## config.mk

```make
export PLATFORM = asap7
export DESIGN_NAME = uart_tx_engine
export DESIGN_NICKNAME = d
export VERILOG_FILES = /design/src/rtl/uart_tx_engine.sv
export SDC_FILE = /design/constraint.sdc
export NUM_CORES = 1
export LEC_CHECK = 0
export BUFFER_PORTS_ARGS = -buffer_cell BUFx2_ASAP7_75t_R
export CAP_MARGIN = 5
export CELL_PAD_IN_SITES_DETAIL_PLACEMENT = 1
export CELL_PAD_IN_SITES_GLOBAL_PLACEMENT = 1
export CORE_MARGIN = 1
export CORE_UTILIZATION = 48
export CORNER = TC
export DETAILED_ROUTE_END_ITERATION = 6
export HOLD_SLACK_MARGIN = 8.0
export MAX_ROUTING_LAYER = M5
export PLACE_DENSITY_LB_ADDON = 0.1
export SYNTH_ARGS = -nofsm -noshare
export SYNTH_HDL_FRONTEND = slang
export SYNTH_SLANG_ARGS = --single-unit
export TNS_END_PERCENT = 20
```

## constraint.sdc

```tcl
# times in ps, capacitances in fF
create_clock -name clk -period 310 [get_ports clk]
set_clock_uncertainty 5 [all_clocks]
set_input_delay 62 -clock clk [delete_from_list [all_inputs] [get_ports clk]]
set_output_delay 62 -clock clk [all_outputs]
set_load 2 [all_outputs]
```

## src/rtl/uart_tx_engine.sv

```systemverilog
// uart_tx_engine
//   Serial transmit engine of the UART peripheral. Takes a byte from the
//   send-data CSR and shifts it out as: start bit, data LSB-first, optional
//   parity bit, then one or two stop bits. Bit timing comes from a down-counter
//   reloaded from the baud divisor at every bit start. Divisor and format
//   fields are captured when a byte is accepted, so CSR writes made while a
//   frame is in flight only affect the next frame.
//
// Ports
//   clk         system clock
//   rst_n       asynchronous active-low reset
//   baud_div    clocks per bit minus 1
//   tx_en       transmitter enable
//   parity_en   append a parity bit
//   parity_odd  1 = odd parity, 0 = even parity
//   two_stop    1 = two stop bits
//   send_valid  send-data CSR holds a byte
//   send_data   byte to transmit
//   send_ready  engine accepts a byte this cycle (combinational)
//   tx          serial line, idle high (registered)
//   tx_busy     frame in progress
//   tx_done     one-cycle pulse when a frame completes
//
// state  | meaning
// -------+---------------------------------------------
// IDLE   | line high, waiting for send_valid & send_ready
// START  | driving the start bit (low)
// DATA   | shifting out payload bits, LSB first
// PARITY | driving the parity bit
// STOP   | driving one or two stop bits (high)

module uart_tx_engine #(
    parameter int DATA_WIDTH = 8,
    parameter int DIV_WIDTH  = 16
) (
    input  logic                  clk,
    input  logic                  rst_n,
    input  logic [DIV_WIDTH-1:0]  baud_div,
    input  logic                  tx_en,
    input  logic                  parity_en,
    input  logic                  parity_odd,
    input  logic                  two_stop,
    input  logic                  send_valid,
    input  logic [DATA_WIDTH-1:0] send_data,
    output logic                  send_ready,
    output logic                  tx,
    output logic                  tx_busy,
    output logic                  tx_done
);

    localparam int BIT_W = (DATA_WIDTH > 1) ? $clog2(DATA_WIDTH) : 1;
    localparam logic [BIT_W-1:0] LAST_BIT = BIT_W'(DATA_WIDTH - 1);

    typedef enum logic [2:0] {
        IDLE   = 3'd0,
        START  = 3'd1,
        DATA   = 3'd2,
        PARITY = 3'd3,
        STOP   = 3'd4
    } state_t;

    state_t                state_q, state_next;
    logic                  tx_q, tx_next;
    logic                  busy_q, busy_next;
    logic                  done_q, done_next;
    logic [DATA_WIDTH-1:0] shift_q, shift_next;
    logic [BIT_W-1:0]      bit_cnt_q, bit_cnt_next;
    logic [DIV_WIDTH-1:0]  baud_cnt_q, baud_cnt_next;
    logic [DIV_WIDTH-1:0]  div_q, div_next;
    logic                  stop_cnt_q, stop_cnt_next;
    logic                  pen_q, pen_next;
    logic                  two_stop_q, two_stop_next;
    logic                  par_q, par_next;
    logic                  bit_end;
    logic                  accept;

    assign send_ready = tx_en & (state_q == IDLE);
    assign accept     = send_valid & send_ready;
    assign bit_end    = (baud_cnt_q == '0);

    always_ff @(posedge clk or negedge rst_n) begin
        if (!rst_n) begin
            state_q    <= IDLE;
            tx_q       <= 1'b1;
            busy_q     <= 1'b0;
            done_q     <= 1'b0;
            shift_q    <= '0;
            bit_cnt_q  <= '0;
            baud_cnt_q <= '0;
            div_q      <= '0;
            stop_cnt_q <= 1'b0;
            pen_q      <= 1'b0;
            two_stop_q <= 1'b0;
            par_q      <= 1'b0;
        end else begin
            state_q    <= state_next;
            tx_q       <= tx_next;
            busy_q     <= busy_next;
            done_q     <= done_next;
            shift_q    <= shift_next;
            bit_cnt_q  <= bit_cnt_next;
            baud_cnt_q <= baud_cnt_next;
            div_q      <= div_next;
            stop_cnt_q <= stop_cnt_next;
            pen_q      <= pen_next;
            two_stop_q <= two_stop_next;
            par_q      <= par_next;
        end
    end

    always_comb begin
        state_next    = state_q;
        tx_next       = tx_q;
        busy_next     = busy_q;
        done_next     = 1'b0;
        shift_next    = shift_q;
        bit_cnt_next  = bit_cnt_q;
        baud_cnt_next = baud_cnt_q;
        div_next      = div_q;
        stop_cnt_next = stop_cnt_q;
        pen_next      = pen_q;
        two_stop_next = two_stop_q;
        par_next      = par_q;

        // Bit timer: reload from the captured divisor at each bit boundary.
        if (state_q != IDLE) begin
            baud_cnt_next = bit_end ? div_q : (baud_cnt_q - DIV_WIDTH'(1));
        end

        case (state_q)
            IDLE: begin
                if (accept) begin
                    state_next    = START;
                    tx_next       = 1'b0;
                    busy_next     = 1'b1;
                    shift_next    = send_data;
                    bit_cnt_next  = '0;
                    stop_cnt_next = 1'b0;
                    baud_cnt_next = baud_div;
                    div_next      = baud_div;
                    pen_next      = parity_en;
                    two_stop_next = two_stop;
                    par_next      = parity_odd ? ~(^send_data) : (^send_data);
                end
            end
            START: begin
                if (bit_end) begin
                    state_next   = DATA;
                    tx_next      = shift_q[0];
                    shift_next   = shift_q >> 1;
                    bit_cnt_next = '0;
                end
            end
            DATA: begin
                if (bit_end) begin
                    if (bit_cnt_q == LAST_BIT) begin
                        if (pen_q) begin
                            state_next = PARITY;
                            tx_next    = par_q;
                        end else begin
                            state_next    = STOP;
                            tx_next       = 1'b1;
                            stop_cnt_next = 1'b0;
                        end
                    end else begin
                        bit_cnt_next = bit_cnt_q + BIT_W'(1);
                        tx_next      = shift_q[0];
                        shift_next   = shift_q >> 1;
                    end
                end
            end
            PARITY: begin
                if (bit_end) begin
                    state_next    = STOP;
                    tx_next       = 1'b1;
                    stop_cnt_next = 1'b0;
                end
            end
            STOP: begin
                if (bit_end) begin
                    // stop_cnt marks that the first of two stop bits is done.
                    if (two_stop_q && !stop_cnt_q) begin
                        stop_cnt_next = 1'b1;
                    end else begin
                        state_next = IDLE;
                        tx_next    = 1'b1;
                        busy_next  = 1'b0;
                        done_next  = 1'b1;
                    end
                end
            end
            default: begin
                state_next = IDLE;
                tx_next    = 1'b1;
                busy_next  = 1'b0;
            end
        endcase
    end

    assign tx      = tx_q;
    assign tx_busy = busy_q;
    assign tx_done = done_q;

endmodule

```

## asap7_excerpts/config.mk

```make
# Some lines of asap7/config.mk
# The design's config.mk overrides what is set with ?=.
export DONT_USE_CELLS          = *x1p*_ASAP7* *xp*_ASAP7*
export DONT_USE_CELLS          += SDF* ICG*
export IO_PLACER_H             ?= M4
export IO_PLACER_V             ?= M5
export MIN_ROUTING_LAYER       ?= M2
export MIN_CLK_ROUTING_LAYER   ?= M4
export MAX_ROUTING_LAYER       ?= M7
```

## asap7_excerpts/tech.lef

```lef
# Some lines of asap7/lef/asap7_tech_1x_201209.lef
LAYER M1
  TYPE ROUTING ;
  DIRECTION VERTICAL ;
  PITCH 0.036 ;
  WIDTH 0.018 ;
END M1
LAYER M2
  TYPE ROUTING ;
  DIRECTION HORIZONTAL ;
  WIDTH 0.018 ;
  PITCH 0.045 0.036 ;
END M2
LAYER M3
  TYPE ROUTING ;
  DIRECTION VERTICAL ;
  PITCH 0.036 ;
  WIDTH 0.018 ;
END M3
LAYER M4
  TYPE ROUTING ;
  DIRECTION HORIZONTAL ;
  PITCH 0.048 ;
  WIDTH 0.024 ;
END M4
LAYER M5
  TYPE ROUTING ;
  DIRECTION VERTICAL ;
  PITCH 0.048 ;
  WIDTH 0.024 ;
END M5
LAYER M6
  TYPE ROUTING ;
  DIRECTION HORIZONTAL ;
  PITCH 0.064 ;
  WIDTH 0.032 ;
END M6
LAYER M7
  TYPE ROUTING ;
  DIRECTION VERTICAL ;
  PITCH 0.064 ;
  WIDTH 0.032 ;
  TYPE ROUTING ;
  DIRECTION VERTICAL ;
END M7
# Some lines of asap7/lef/asap7sc7p5t_28_R_1x_220121a.lef
SITE asap7sc7p5t
  CLASS CORE ;
  SIZE 0.054 BY 0.270 ;
END asap7sc7p5t
```

## asap7_excerpts/setRC.tcl

```tcl
# Some lines of asap7/setRC.tcl
# kohm/um and fF/um, for estimates until the routed wires are extracted.
set_layer_rc -layer M2 -resistance 4.62311E-02 -capacitance 1.84542E-01
set_layer_rc -layer M3 -resistance 3.63251E-02 -capacitance 1.53955E-01
set_layer_rc -layer M4 -resistance 2.03083E-02 -capacitance 1.89434E-01
set_layer_rc -layer M5 -resistance 1.93005E-02 -capacitance 1.71593E-01
set_layer_rc -layer M6 -resistance 1.18619E-02 -capacitance 1.76146E-01
set_layer_rc -layer M7 -resistance 1.25311E-02 -capacitance 1.47030E-01
set_wire_rc -signal -resistance 3.23151E-02 -capacitance 1.73323E-01
set_wire_rc -clock -resistance 5.13971E-02 -capacitance 1.44549E-01
```

## asap7_excerpts/cells.lib

```liberty
/* An excerpt, not the whole library; the values are those that the flow read. Cells: for some kinds
   of gate, the type with the most instances after synthesis of run 1. Some cells of the worst setup
   path after layout of run 1 are included. Delay tables are given for some arcs of that path, cut
   to the rows and columns near its slews and loads. Of an arc's conditions, only those that set its
   delay on the path are kept. The other tables are samples, cut to their first index points. Units
   and nominal conditions, the same in each file, are given once. Everything else is left out. */
/* asap7/lib/NLDM/asap7sc7p5t_AO_RVT_TT_nldm_211120.lib.gz */
library (asap7sc7p5t_AO_RVT_TT_nldm_211120) {
  delay_model : table_lookup;
  capacitive_load_unit (1,ff);
  leakage_power_unit : "1pW";
  time_unit : "1ps";
  voltage_unit : "1V";
  nom_temperature : 25;
  nom_voltage : 0.7;
  operating_conditions (PVT_0P7V_25C) {
    process : 1;
    temperature : 25;
    voltage : 0.7;
  }
  lu_table_template (delay_template_7x7_x1) {
    variable_1 : input_net_transition;
    variable_2 : total_output_net_capacitance;
  }
  cell (AO21x1_ASAP7_75t_R) {
    area : 0.08748;
    leakage_power () {
      value : 121.333;
    }
    pin (Y) {
      direction : output;
      function : "(A1 * A2) + (B)";
      timing () {
        related_pin : "B";
        timing_sense : positive_unate;
        timing_type : combinational;
        when : "(!A1 * A2)";
        cell_rise (delay_template_7x7_x1) {
          index_1 ("10, 20");
          index_2 ("0.72, 1.44, 2.88");
          values ( \
            "15.5146, 18.6053, 24.4576", \
            "18.483, 21.5831, 27.4473" \
          );
        }
      }
    }
    pin (A1) {
      direction : input;
      capacitance : 0.556025;
    }
    pin (A2) {
      direction : input;
      capacitance : 0.57002;
    }
    pin (B) {
      direction : input;
      capacitance : 0.570737;
    }
  }
}
/* asap7/lib/NLDM/asap7sc7p5t_INVBUF_RVT_TT_nldm_220122.lib.gz */
library (asap7sc7p5t_INVBUF_RVT_TT_nldm_211120) {
  cell (INVx1_ASAP7_75t_R) {
    area : 0.04374;
    leakage_power () {
      value : 51.1588;
    }
    pin (Y) {
      direction : output;
      function : "!A";
    }
    pin (A) {
      direction : input;
      capacitance : 0.619928;
    }
  }
}
/* asap7/lib/NLDM/asap7sc7p5t_OA_RVT_TT_nldm_211120.lib.gz */
library (asap7sc7p5t_OA_RVT_TT_nldm_211120) {
  lu_table_template (delay_template_7x7_x1) {
    variable_1 : input_net_transition;
    variable_2 : total_output_net_capacitance;
  }
  cell (OA21x2_ASAP7_75t_R) {
    area : 0.10206;
    leakage_power () {
      value : 177.822;
    }
    pin (Y) {
      direction : output;
      function : "(A1 * B) + (A2 * B)";
      timing () {
        related_pin : "A2";
        timing_sense : positive_unate;
        timing_type : combinational;
        cell_rise (delay_template_7x7_x1) {
          index_1 ("20, 40");
          index_2 ("5.76, 11.52, 23.04");
          values ( \
            "35.1427, 46.9353, 69.8954", \
            "40.6171, 52.3912, 75.3931" \
          );
        }
      }
    }
    pin (A1) {
      direction : input;
      capacitance : 0.554684;
    }
    pin (A2) {
      direction : input;
      capacitance : 0.584891;
    }
    pin (B) {
      direction : input;
      capacitance : 0.572654;
    }
  }
}
/* asap7/lib/NLDM/asap7sc7p5t_SEQ_RVT_TT_nldm_220123.lib */
library (asap7sc7p5t_SEQ_RVT_TT_nldm_220123) {
  lu_table_template (delay_template_7x7) {
    variable_1 : input_net_transition;
    variable_2 : total_output_net_capacitance;
  }
  power_lut_template (passive_power_template_7x1) {
    variable_1 : input_transition_time;
  }
  cell (DFFASRHQNx1_ASAP7_75t_R) {
    area : 0.37908;
    leakage_power () {
      value : 288.555;
    }
    pin (QN) {
      direction : output;
      function : "IQN";
      timing () {
        related_pin : "CLK";
        timing_sense : non_unate;
        timing_type : rising_edge;
        cell_rise (delay_template_7x7) {
          index_1 ("40, 80, 160");
          index_2 ("0.72, 1.44, 2.88");
          values ( \
            "61.9452, 67.1315, 75.668", \
            "69.8395, 75.034, 83.5705", \
            "80.5917, 85.7686, 94.3048" \
          );
        }
      }
    }
    pin (CLK) {
      direction : input;
      capacitance : 0.462899;
      internal_power () {
        when : "(!D * !RESETN * !SETN * !QN)";
        rise_power (passive_power_template_7x1) {
          index_1 ("5, 10, 20");
          values ( \
            "0.267014, 0.264108, 0.259228" \
          );
        }
      }
    }
    pin (D) {
      direction : input;
      capacitance : 0.561679;
    }
    pin (RESETN) {
      direction : input;
      capacitance : 0.73979;
    }
    pin (SETN) {
      direction : input;
      capacitance : 1.07945;
    }
    ff (IQN,IQNN) {
      clear : "!SETN";
      clocked_on : "CLK";
      next_state : "!D";
      preset : "!RESETN";
    }
  }
}
/* asap7/lib/NLDM/asap7sc7p5t_SIMPLE_RVT_TT_nldm_211120.lib.gz */
library (asap7sc7p5t_SIMPLE_RVT_TT_nldm_211120) {
  lu_table_template (delay_template_7x7_x1) {
    variable_1 : input_net_transition;
    variable_2 : total_output_net_capacitance;
  }
  cell (AND4x2_ASAP7_75t_R) {
    area : 0.11664;
    pin (Y) {
      direction : output;
      function : "(A * B * C * D)";
      timing () {
        related_pin : "A";
        timing_sense : positive_unate;
        timing_type : combinational;
        cell_rise (delay_template_7x7_x1) {
          index_1 ("40, 80");
          index_2 ("1.44, 2.88, 5.76");
          values ( \
            "42.2259, 46.9299, 54.574", \
            "51.1728, 55.9796, 63.7898" \
          );
        }
      }
    }
    pin (A) {
      direction : input;
      capacitance : 0.594102;
    }
    pin (B) {
      direction : input;
      capacitance : 0.551155;
    }
    pin (C) {
      direction : input;
      capacitance : 0.548683;
    }
    pin (D) {
      direction : input;
      capacitance : 0.565816;
    }
  }
  cell (NOR2x1_ASAP7_75t_R) {
    area : 0.08748;
    leakage_power () {
      value : 82.0628;
    }
    pin (Y) {
      direction : output;
      function : "(!A * !B)";
    }
    pin (A) {
      direction : input;
      capacitance : 1.00136;
    }
    pin (B) {
      direction : input;
      capacitance : 1.01718;
    }
  }
}
```

== Use of the excerpt's cells after synthesis of run 1 ==
Instances and area
  DFFASRHQNx1: number 53, total area 20.091 um2
  AO21x1: number 46, total area 4.024 um2
  INVx1: number 35, total area 1.531 um2
  NOR2x1: number 23, total area 2.012 um2
  OA21x2: number 19, total area 1.939 um2
  AND4x2: number 1, total area 0.117 um2
  other types (28): number 152, total area 17.467 um2
  all cells: number 329, total area 47.181 um2

== Cell delays on the worst setup path of the routed design of run 1 ==
Loads are pin plus wire capacitance. Wire resistance can move a delay away from a plain table lookup.
Launch
  kind: flip-flop to flip-flop
  clock arrival at the launching flip-flop: 59.3 ps
Arcs
  DFFASRHQNx1: arc CLK -> QN, edge in and out rise -> rise, wire delay to the input 0.0 ps, slew at the input 49.2 ps, fanout 2, load 2.16 fF, cell delay 73.1 ps
  AND5x2: arc C -> Y, edge in and out rise -> rise, wire delay to the input 0.3 ps, slew at the input 33.5 ps, fanout 9, load 7.60 fF, cell delay 57.6 ps
  AND4x2: arc A -> Y, edge in and out rise -> rise, wire delay to the input 1.0 ps, slew at the input 44.6 ps, fanout 3, load 2.94 fF, cell delay 48.0 ps
  OA21x2: arc A2 -> Y, edge in and out rise -> rise, wire delay to the input 0.3 ps, slew at the input 24.0 ps, fanout 9, load 8.04 fF, cell delay 39.9 ps
  AND5x1: arc E -> Y, edge in and out rise -> rise, wire delay to the input 1.7 ps, slew at the input 43.0 ps, fanout 1, load 0.67 fF, cell delay 45.2 ps
  AO21x1: arc B -> Y, edge in and out rise -> rise, wire delay to the input 0.1 ps, slew at the input 16.4 ps, fanout 1, load 0.68 fF, cell delay 17.2 ps
At the end point
  arrival: 343.8 ps
  required time: 349.2 ps
  path slack: 5.4 ps

==> out/qor.csv, run 1 <==
stage;metric;value;unit
status;status;complete, no violations;
flow_run;maxCapViolCount;0;
setup_path;rr_worst_depth;5;
pwr;ir_drop;0.006220;V
cts;cts_buffers;5;
synthesis;yosys-top-cells-count;53 x DFFASRHQNx1, 46 x AO21x1, 35 x INVx1;
setup_path;crit_type;reg2reg;
place;gp_congestion;0.5728;
final_layout;syn2layout_area_growth;19.81;%
synthesis;avgSynthCellArea;0.1434;µm²
setup_path;cp_slowest_cell;DFFASRHQNx1;
synthesis;synth_area;47.18;µm²
synthesis;yosys.area_share.adder;0;%
routing;vias;3495;
timing;hold_violations;0;
synthesis;ys_warn_count;1;
setup_path;max_stage_delay;73;ps
timing;fmax;3283;MHz
floorplan;die_y;11.91;µm
timing;worst_pin_slew;72.37;ps
floorplan;start_util;49.12;%
global_route;grt_max_degree;43;
setup_path;start_kind;flip-flop;
setup_path;reg2reg_slack;5;ps
global_route;grt_overflow;0;
synthesis;synth.yosys.seq_area_share;42.58;%
cts;cts_tree;built;
synthesis;synth-simple-area-share;19.04;%
setup_path;cp.required;349;ps
timing;fin_crit;304.6;ps
routing;antenna_left;0;
place;post-place-ws;14.14;ps
final_layout;n_fill_cell;731;
floorplan;core_area;96.05;µm²
synthesis;synth.most_common_cell;DFFASRHQNx1;
final_layout;layout-drive-gt1-share;31.67;%
cts;cts-root-buf;BUFx2;
synthesis;yosysTopAreaCell;DFFASRHQNx1;
synthesis;synth-compound-area-share;25.37;%
cts;cts_repair_resize_count;0;
timing;finalSetupViolCount;0;
setup_path;r2r_start;baud_cnt_q[2];
global_route;grt_pass1_wl;1604;µm
routing;viasPerCell;6.800;
setup_path;crit_arrival;344;ps
routing;m4_length;57;µm
final_layout;antennaDiodeCount;0;
floorplan;chipWidth;11.91;µm
place;dp.cells;491;
setup_path;endpoint_kind;flip-flop;
cts;cts_htree_levels;2;
synthesis;synth_cells;329;
timing;slew_viol_final;0;
floorplan;placementRows;36;
cts;cts.sink_count;53;
synthesis;async_reset_ff_share;100.0;%
final_layout;fin_util;58.85;%
synthesis;synth_comb_area_leader;compound AO/OA/AOI/OAI gates;
final_layout;nets;472;
synthesis;synth_seq_cells;53;
cts;cts_buffer_depth;2;
synthesis;yosys-top-cells-area;DFFASRHQNx1 43%, AO21x1 8.5%, XNOR2x2 4.4%;
routing;first_pass_iters;4;
timing;slew_headroom;77.38;%
synthesis;synth_top_area_share;42.58;%
setup_path;rr_endpoint;shift_q[7];
timing;layout_setup_ws;5.438;ps
cts;clkTransAtPathRegs;49;ps
floorplan;die_area;141.9;µm²
cts;clock_latency;60;ps
pwr;power.density;21390;nW/µm²
min_path;min_path_type;in2async;
synthesis;synth_cell_types;34;
place;portBuffers;34;
routing;drt_wl_total;979;µm
timing;rsz0062_at_grt;yes;
setup_path;critPathMaxFanout;9;
global_route;grt_pass1_vias;3446;
floorplan;ios;35;
routing;wl_m3;493;µm
global_route;grtUsageTotal;11.49;%
routing;drt_iter0_drc;93;
synthesis;yosys_most_used_dff;DFFASRHQNx1;
routing;drt-m2-wl;400;µm
place;dp_hpwl;714.9;µm
routing;drc;0;
timing;finalCritPeriodShare;98.25;%
final_layout;stdcell_count;514;
setup_path;cp_cell_sequence;AND5x2 -> AND4x2 -> OA21x2 -> AND5x1 -> AO21x1;
pwr;power.leakage;37.65;nW
synthesis;synth_xor_area_share;6.119;%
routing;wl_per_cell;1.905;µm
-- final cells by class --
type                       count  area (µm²)  area share, %
clock buffer                   7      0.5103         0.9028
clock inverter                 1     0.08748         0.1548
inverter                      35       1.531          2.708
multi-input combinational    220       23.84          42.17
sequential                    53       20.09          35.54
tap                           72       2.100          3.714
tie                           53       2.318          4.101
timing repair buffer          73       6.051          10.70
-- state kept, by name (all words and copies together), names as in the netlist --
signal / cells
tx_done: 1
tx_busy: 1
shift_q: 8
bit_cnt_q: 3
div_q: 16
stop_cnt_q: 1
state_q: 3
two_stop_q: 1
tx: 1
par_q: 1
pen_q: 1
baud_cnt_q: 16
-- power breakdown --
group,internal (mW),leakage [nW],switching (mW)
sequential,0.331,9.08,0.0716
combinational,0.371,28.0,0.346
clock,0.0245,0.580,0.0648
total,0.727,37.6,0.483
-- how the worst max path moves through the flow --
stage,startpoint,endpoint,slack [ps],cells after the start
4_1_cts,baud_cnt_q[3],baud_cnt_q[14],7,6
3_5_place_dp,state_q[2],state_q[2],14,5
3_3_place_gp,baud_cnt_q[2],baud_cnt_q[14],15,6
2_1_floorplan,baud_cnt_q[1],shift_q[7],13,6
6_report,baud_cnt_q[2],shift_q[7],5,5
5_1_grt,baud_cnt_q[2],shift_q[7],-0.2,5
-- cell families after synthesis --
| group | Yosys count |
|---|---|
| xor+xnor | 18 |
| buf+inv | 55 |
| simple gates | 93 |
| other cells | 1 |
| compound gates | 109 |
| flops | 53 |
-- placed cells by master, fill, tap and decap left out, types with 6 or more instances in the layout --
master	instances
AO221x1	9
AND3x1	18
OAI21x1	10
DFFASRHQNx1	53
OA21x2	19
AOI21x1	6
AO21x1	46
NOR2x1	23
AND2x2	7
INVx1	35
TIEHIx1	53
BUFx3	26
BUFx2	50
OA211x2	6
AND4x1	11
XNOR2x2	13
NAND2x1	17
-- stage by stage --
step | TNS, ps | total power, mW | cell area, µm² | hold WS [ps]
floorplan | 0 | 1.005 | 49.46 | 30.33
global placement | 0 | 1.093 | 54.75 | 51.41
detailed placement | 0 | 1.104 | 54.75 | 52.08
CTS | 0 | 1.202 | 55.77 | 8.503
global route | -0.2646 | 1.258 | 56.53 | 8.126
finish | 0 | 1.209 | 56.53 | 9.041
-- repair_timing --
action                                 in CTS  in global routing
hold buffers                                1                  8
setup endpoints to repair                   1                  3
setup buffers                               4                  2
endpoints found under the hold margin      11                  8
pin swaps                                   0                  1
-- metal layers --
| layer | vias up | global-route usage [%] | share of wire [%] |
|---|---|---|---|
| M7 | - | - | 0 |
| M2 | 2003 | 20.43 | 41 |
| M3 | 148 | 18.71 | 50 |
| M1 | 1319 | - | - |
| M4 | 25 | 1.475 | 5.8 |
| M5 | 0 | 2.186 | 2.9 |
| M6 | 0 | - | 0 |
-- worst max-delay path: cells and delay by family, from the launching register on --
family | cells | cell delay [ps]
AO/OA/AOI/OAI | 2 | 57
AND/OR/NAND/NOR | 3 | 151
flip-flops | 1 | 73
No activity file was read; power rests on OpenSTA's default activity.
==> inputs of run 2 (changes only) <==
Settings changed: BUFFER_PORTS_ARGS -buffer_cell BUFx2_ASAP7_75t_R to unset, CORE_UTILIZATION 48 to 51, DONT_BUFFER_PORTS set to 1, SLEW_MARGIN set to 20.
==> run 2 against run 1 <==
First-iteration DRC count fell by 17%. Largest cell class unchanged. Worst setup slack better by 0.41 ps. Combinational power up 0.7%. Flip-flop and latch count stayed put. Die area shrank 4.9%. Non-clock buffer count decreased by 8. Critical endpoint is now send_ready. Total power rose by 0.68%. Sequential share of layout area up 0.15 points.
==> out/qor.csv, run 2 (same netlist as run 1, synthesis figures left out) <==
stage;metric;value;unit;change
final_layout;fin_util;62.32;%;+3.5 points
timing;finalSetupViolCount;0;;unchanged
floorplan;ios;35;;unchanged
routing;drt-m2-wl;377;µm;-5.8%
final_layout;n_fill_cell;684;;-6.4%
setup_path;reg2reg_slack;7;ps;+2 ps
pwr;switchingPower;488.2;µW;+1.2%
timing;rsz0062_at_grt;no;;
final_layout;layout-drive-gt1-share;30.41;%;-1.3 points
setup_path;endpoint_kind;primary output;;
routing;drc;0;;unchanged
setup_path;cp.required;243;ps;-106 ps
final_layout;mostFrequentLayoutCells;53 x DFFASRHQNx1, 53 x TIEHIx1, 46 x AO21x1;;
timing;layout_setup_ws;5.850;ps;+0.4120 ps
routing;antenna_left;0;;unchanged
final_layout;multiInputGateArea;23.84;µm²;unchanged
floorplan;die_y;11.62;µm;-2.5%
global_route;grtUsageTotal;11.62;%;+0.12 points
floorplan;chipWidth;11.62;µm;-2.5%
routing;wl_m3;504;µm;+2.2%
cts;cts-root-buf;BUFx2;;
routing;viasPerCell;6.873;;+1.1%
setup_path;cp-endpoint;send_ready;;
routing;m4_length;75;µm;+32%
final_layout;reg_top3;baud_cnt_q: 16 flops, div_q: 16 flops, shift_q: 8 flops;;
cts;clock_latency;62;ps;+2 ps
global_route;grt_overflow;0;;unchanged
cts;cts.sink_count;53;;unchanged
setup_path;critPathMaxFanout;16;;+7
pwr;power.total;1.218;mW;+0.68%
final_layout;seq_area;20.09;µm²;unchanged
min_path;min_path_type;in2reg;;
pwr;power.density;21630;nW/µm²;+1.1%
timing;finalCritPeriodShare;98.11;%;-0.13 points
timing;slew_headroom;75.51;%;-1.9 points
floorplan;core_area;90.32;µm²;-6.0%
timing;fmax;3288;MHz;+0.14%
cts;cts_htree_levels;2;;unchanged
place;portBuffers;0;;-100%
routing;wl_per_cell;1.962;µm;+3.0%
pwr;combPwrFrac;59.3;%;about the same
final_layout;syn2layout_area_growth;19.31;%;
global_route;grt_max_degree;54;;+26%
pwr;power.leakage;37.89;nW;+0.64%
timing;worst_pin_slew;78.38;ps;+6.014 ps
cts;cts_buffer_depth;2;;unchanged
status;status;complete, no violations;;
global_route;grt_pass1_vias;3253;;-5.6%
pwr;pwr-share-seq;33.2;%;about the same
final_layout;nets;464;;-1.7%
setup_path;start_kind;flip-flop;;
routing;first_pass_iters;4;;unchanged
floorplan;start_util;52.24;%;+3.1 points
place;dp_hpwl;692.9;µm;-3.1%
final_layout;antennaDiodeCount;0;;unchanged
routing;vias;3464;;-0.89%
cts;clkTransAtPathRegs;50;ps;about the same
timing;slew_viol_final;0;;unchanged
pwr;ir_drop;0.005812;V;-6.6%
flow_run;maxCapViolCount;0;;unchanged
setup_path;rr_worst_depth;9;;+4
setup_path;crit_type;reg2out;;
timing;hold_violations;0;;unchanged
setup_path;rr_endpoint;div_q[13];;
place;post-place-ws;16.45;ps;+2.311 ps
floorplan;placementRows;35;;-2.8%
timing;whs;11.61;ps;+2.565 ps
pwr;p_int;729.4;µW;+0.37%
global_route;grt_pass1_wl;1575;µm;-1.8%
setup_path;crit_arrival;237;ps;-107 ps
cts;cts_tree;built;;
timing;fin_setup_tns;0;ps;unchanged
routing;drt_wl_total;989;µm;+1.0%
cts;cts_buffers;5;;unchanged
pwr;clkPwrFrac;7.6;%;+0.2 points
setup_path;startpoint;state_q[1];;
routing;drt_iter0_drc;77;;-17%
place;gp_congestion;0.6126;;+6.9%
timing;fin_crit;304.2;ps;-0.4120 ps
setup_path;r2r_start;state_q[2];;
pwr;switching_share;40.09;%;+0.19 points
floorplan;die_area;135.0;µm²;-4.9%
[run 2: timing repair]
action                                 in CTS  in global routing
pin swaps                                   0                  2
setup buffers                               3                  1
endpoints found under the hold margin      82                 20
setup endpoints to repair                   1                  3
hold buffers                               25                  9
resized for setup                           0                  4
[run 2: through the flow]
step,cell area (µm²),cells
after floorplan,49.46,381
after global placement,52.18,456
after detailed placement,52.18,456
after CTS,54.88,492
after global routing,56.29,504
final,56.29,504
[run 2: layout make-up]
class / count / area share, %
inverter: 35 / 2.720
tap: 70 / 3.626
tie: 53 / 4.118
clock buffer: 6 / 0.7770
multi-input combinational: 220 / 42.35
timing repair buffer: 65 / 10.41
clock inverter: 2 / 0.3108
sequential: 53 / 35.69
[run 2: critical path, stage by stage (launching register included)]
cell and delay (ps):
DFFASRHQNx1 72, AND3x1 38, BUFx6f 31, AND2x2 31
[run 2: power by group through the flow]
stage	logic [mW]	clock network [mW]	registers (mW)
4_1_cts	0.710	0.0920	0.404
2_1_floorplan	0.598	0	0.407
3_5_place_dp	0.671	0	0.419
5_1_grt	0.755	0.0974	0.410
3_3_place_gp	0.662	0	0.418
6_report	0.722	0.0920	0.404
[run 2: per-layer routing]
layer | track usage [%] | part of all wire [%]
M2 | 20.42 | 38
M3 | 18.52 | 51
M4 | 2.187 | 7.6
M5 | 2.296 | 3.1
M6 | - | 0
M7 | - | 0
[run 2: worst min path at each step]
stage / startpoint / end / slack, ps / depth (start not counted)
3_5_place_dp: rst_n / div_q[7] / 37 / 0
4_1_cts: baud_div[3] / div_q[3] / 8 / 2
5_1_grt: baud_div[12] / div_q[12] / 8 / 2
6_report: baud_div[15] / div_q[15] / 12 / 2
3_3_place_gp: rst_n / div_q[7] / 37 / 0
2_1_floorplan: rst_n / tx / 30 / 0
==> inputs of run 3 (changes only) <==
--- a/config.mk
+++ b/config.mk
@@ -9,5 +9,4 @@
 export CELL_PAD_IN_SITES_DETAIL_PLACEMENT = 1
 export CELL_PAD_IN_SITES_GLOBAL_PLACEMENT = 1
-export CORE_MARGIN = 1
 export CORE_UTILIZATION = 51
 export CORNER = TC
==> constraint.sdc (replaced) <==
# times in ps, capacitances in fF
create_clock -name clk -period 310 [get_ports clk]
set_clock_uncertainty 5 [all_clocks]
set_input_delay 31 -clock clk [delete_from_list [all_inputs] [get_ports clk]]
set_output_delay 31 -clock clk [all_outputs]
set_load 2 [all_outputs]
==> run 3 against run 2 <==
Clock power grew 0.8%. Total power is 5.0% higher. Count of clock-buffer cells in the layout did not move. Sequential share of layout area shrank 2.3 points. Utilization rose by 4.3 points. Hold slack worse by 2.0 ps. Largest power group unchanged. Final area is 6.9% higher.
==> out/qor.csv, run 3 (same netlist as run 1, synthesis figures left out) <==
stage;metric;value;unit;change
setup_path;rr_worst_depth;8;;-1
flow_run;maxCapViolCount;0;;unchanged
timing;hold_violations;0;;unchanged
final_layout;mostFrequentLayoutCells;94 x BUFx2, 53 x DFFASRHQNx1, 53 x TIEHIx1;;
timing;slew_headroom;75.57;%;about the same
global_route;grt_pass1_wl;1760;µm;+12%
pwr;power.leakage;41.81;nW;+10%
cts;cts_buffers;5;;unchanged
final_layout;nets;517;;+11%
setup_path;cp.required;352;ps;+109 ps
routing;drt_iter0_drc;78;;+1.3%
final_layout;layout-drive-gt1-share;37.99;%;+7.6 points
timing;finalSetupViolCount;0;;unchanged
place;dp.cells;456;;unchanged
routing;drt_wl_total;1169;µm;+18%
floorplan;die_y;11.62;µm;unchanged
floorplan;chipWidth;11.62;µm;unchanged
timing;finalCritPeriodShare;98.12;%;about the same
routing;wl_per_cell;2.099;µm;+7.0%
setup_path;crit_type;reg2reg;;
setup_path;r2r_start;state_q[2];;
pwr;pwr-share-seq;32.3;%;-0.9 points
min_path;min_path_type;in2reg;;
setup_path;rr_endpoint;shift_q[3];;
timing;fin_crit;304.2;ps;+0.02265 ps
cts;clkTransAtPathRegs;52;ps;+2 ps
global_route;grtUsageTotal;13.03;%;+1.4 points
setup_path;start_kind;flip-flop;;
min_path;hold_depth;4;;+2
place;portBuffers;0;;unchanged
min_path;hp-start;send_data[7];;
routing;first_pass_iters;3;;-1
final_layout;antennaDiodeCount;0;;unchanged
global_route;grt_overflow;0;;unchanged
cts;cts-root-buf;BUFx2;;
pwr;p_int;762.1;µW;+4.5%
global_route;grt_max_degree;54;;unchanged
routing;drc;0;;unchanged
routing;viasPerCell;6.734;;-2.0%
timing;fmax;3288;MHz;about the same
status;status;complete, no violations;;
place;gp_congestion;0.6126;;unchanged
setup_path;endpoint_kind;flip-flop;;
final_layout;stdcell_count;557;;+11%
floorplan;die_area;135.0;µm²;unchanged
floorplan;ios;35;;unchanged
timing;worst_pin_slew;78.16;ps;-0.2194 ps
final_layout;reg_top3;baud_cnt_q: 16 flops, div_q: 16 flops, shift_q: 8 flops;;
timing;slew_viol_final;0;;unchanged
cts;cts_tree;built;;
final_layout;fin_util;66.65;%;+4.3 points
pwr;clkPwrFrac;7.2;%;-0.4 points
cts;clock_latency;61;ps;about the same
setup_path;reg2reg_slack;6;ps;about the same
pwr;power.density;21240;nW/µm²;-1.8%
place;dp_hpwl;692.9;µm;unchanged
pwr;switchingPower;516.3;µW;+5.8%
routing;antenna_left;0;;unchanged
cts;cts.sink_count;53;;unchanged
setup_path;crit_arrival;346;ps;+109 ps
floorplan;core_area;90.32;µm²;unchanged
pwr;combPwrFrac;60.5;%;+1.2 points
global_route;grt_pass1_vias;3563;;+9.5%
floorplan;start_util;52.24;%;unchanged
floorplan;placementRows;35;;unchanged
final_layout;layout_commonest_cell;BUFx2;;
cts;cts_buffer_depth;2;;unchanged
cts;cts_htree_levels;2;;unchanged
pwr;ir_drop;0.005844;V;+0.56%
min_path;hold_path_end;shift_q[7];;
setup_path;critPathMaxFanout;10;;-6
routing;vias;3751;;+8.3%
pwr;switching_share;40.38;%;+0.29 points
final_layout;syn2layout_area_growth;27.60;%;
==> run 3: repair_timing <==
action,CTS,global route
hold buffers,81,7
setup buffers,0,3
hold endpoints to repair,96,32
setup endpoints to repair,0,7
resized for setup,0,3
==> run 3: how the worst max path moves through the flow <==
stage / from / to / slack [ps] / cells past startpoint
finish: state_q[2] / shift_q[3] / 6 / 8
CTS: state_q[2] / div_q[5] / 5 / 8
global route: baud_cnt_q[3] / shift_q[7] / -0.6 / 5
global placement: baud_cnt_q[2] / baud_cnt_q[14] / 21 / 6
detailed placement: baud_cnt_q[2] / baud_cnt_q[14] / 16 / 6
floorplan: baud_cnt_q[1] / shift_q[7] / 13 / 6
==> run 3: cell type report <==
type / count / area (µm²)
repair buffers: 118 / 9.769
well taps: 70 / 2.041
multi-input cells: 220 / 23.84
flip-flops and latches: 53 / 20.09
inverters: 35 / 1.531
clock buffers: 6 / 0.4374
clock inverters: 2 / 0.1750
tie cells: 53 / 2.318
fillers: 719 / 30.12
==> run 3: metrics by stage <==
| stage | hold slack [ps] | TNS (ps) | setup WS (ps) | cell area, µm² | power [mW] |
|---|---|---|---|---|---|
| finish | 9.569 | 0 | 5.827 | 60.20 | 1.278 |
| global route | 8.112 | -0.7066 | -0.6064 | 60.20 | 1.322 |
| CTS | 8.059 | 0 | 5.237 | 58.70 | 1.243 |
| detailed placement | 6.058 | 0 | 16.45 | 52.18 | 1.090 |
| global placement | 5.886 | 0 | 21.27 | 52.18 | 1.080 |
| floorplan | -0.6676 | 0 | 12.75 | 49.46 | 1.005 |
==> run 3: power groups by stage <==
stage	registers (mW)	logic, mW	clock network [mW]
after global placement	0.418	0.662	0
final	0.413	0.773	0.0927
after floorplan	0.407	0.598	0
after detailed placement	0.419	0.671	0
after CTS	0.412	0.739	0.0920
after global routing	0.418	0.807	0.0975
==> run 3: per-layer routing <==
| layer | up-vias | track usage, % | routed length, µm | share of wire (%) |
|---|---|---|---|---|
| M1 | 1409 | - | - | - |
| M2 | 2120 | 21.67 | 427 | 37 |
| M6 | 0 | - | 0 | 0 |
| M4 | 28 | 2.187 | 77 | 6.6 |
| M3 | 194 | 22.44 | 632 | 54 |
| M5 | 0 | 1.990 | 32 | 2.7 |
| M7 | - | - | 0 | 0 |
==> run 3: critical path, cell delays in order, from the launching register on <==
cell         delay, ps
DFFASRHQNx1         85
BUFx3               31
NAND2x1             24
OR2x2               28
BUFx3               26
AND3x1              30
BUFx2               20
AO21x1              16
OA21x2              22
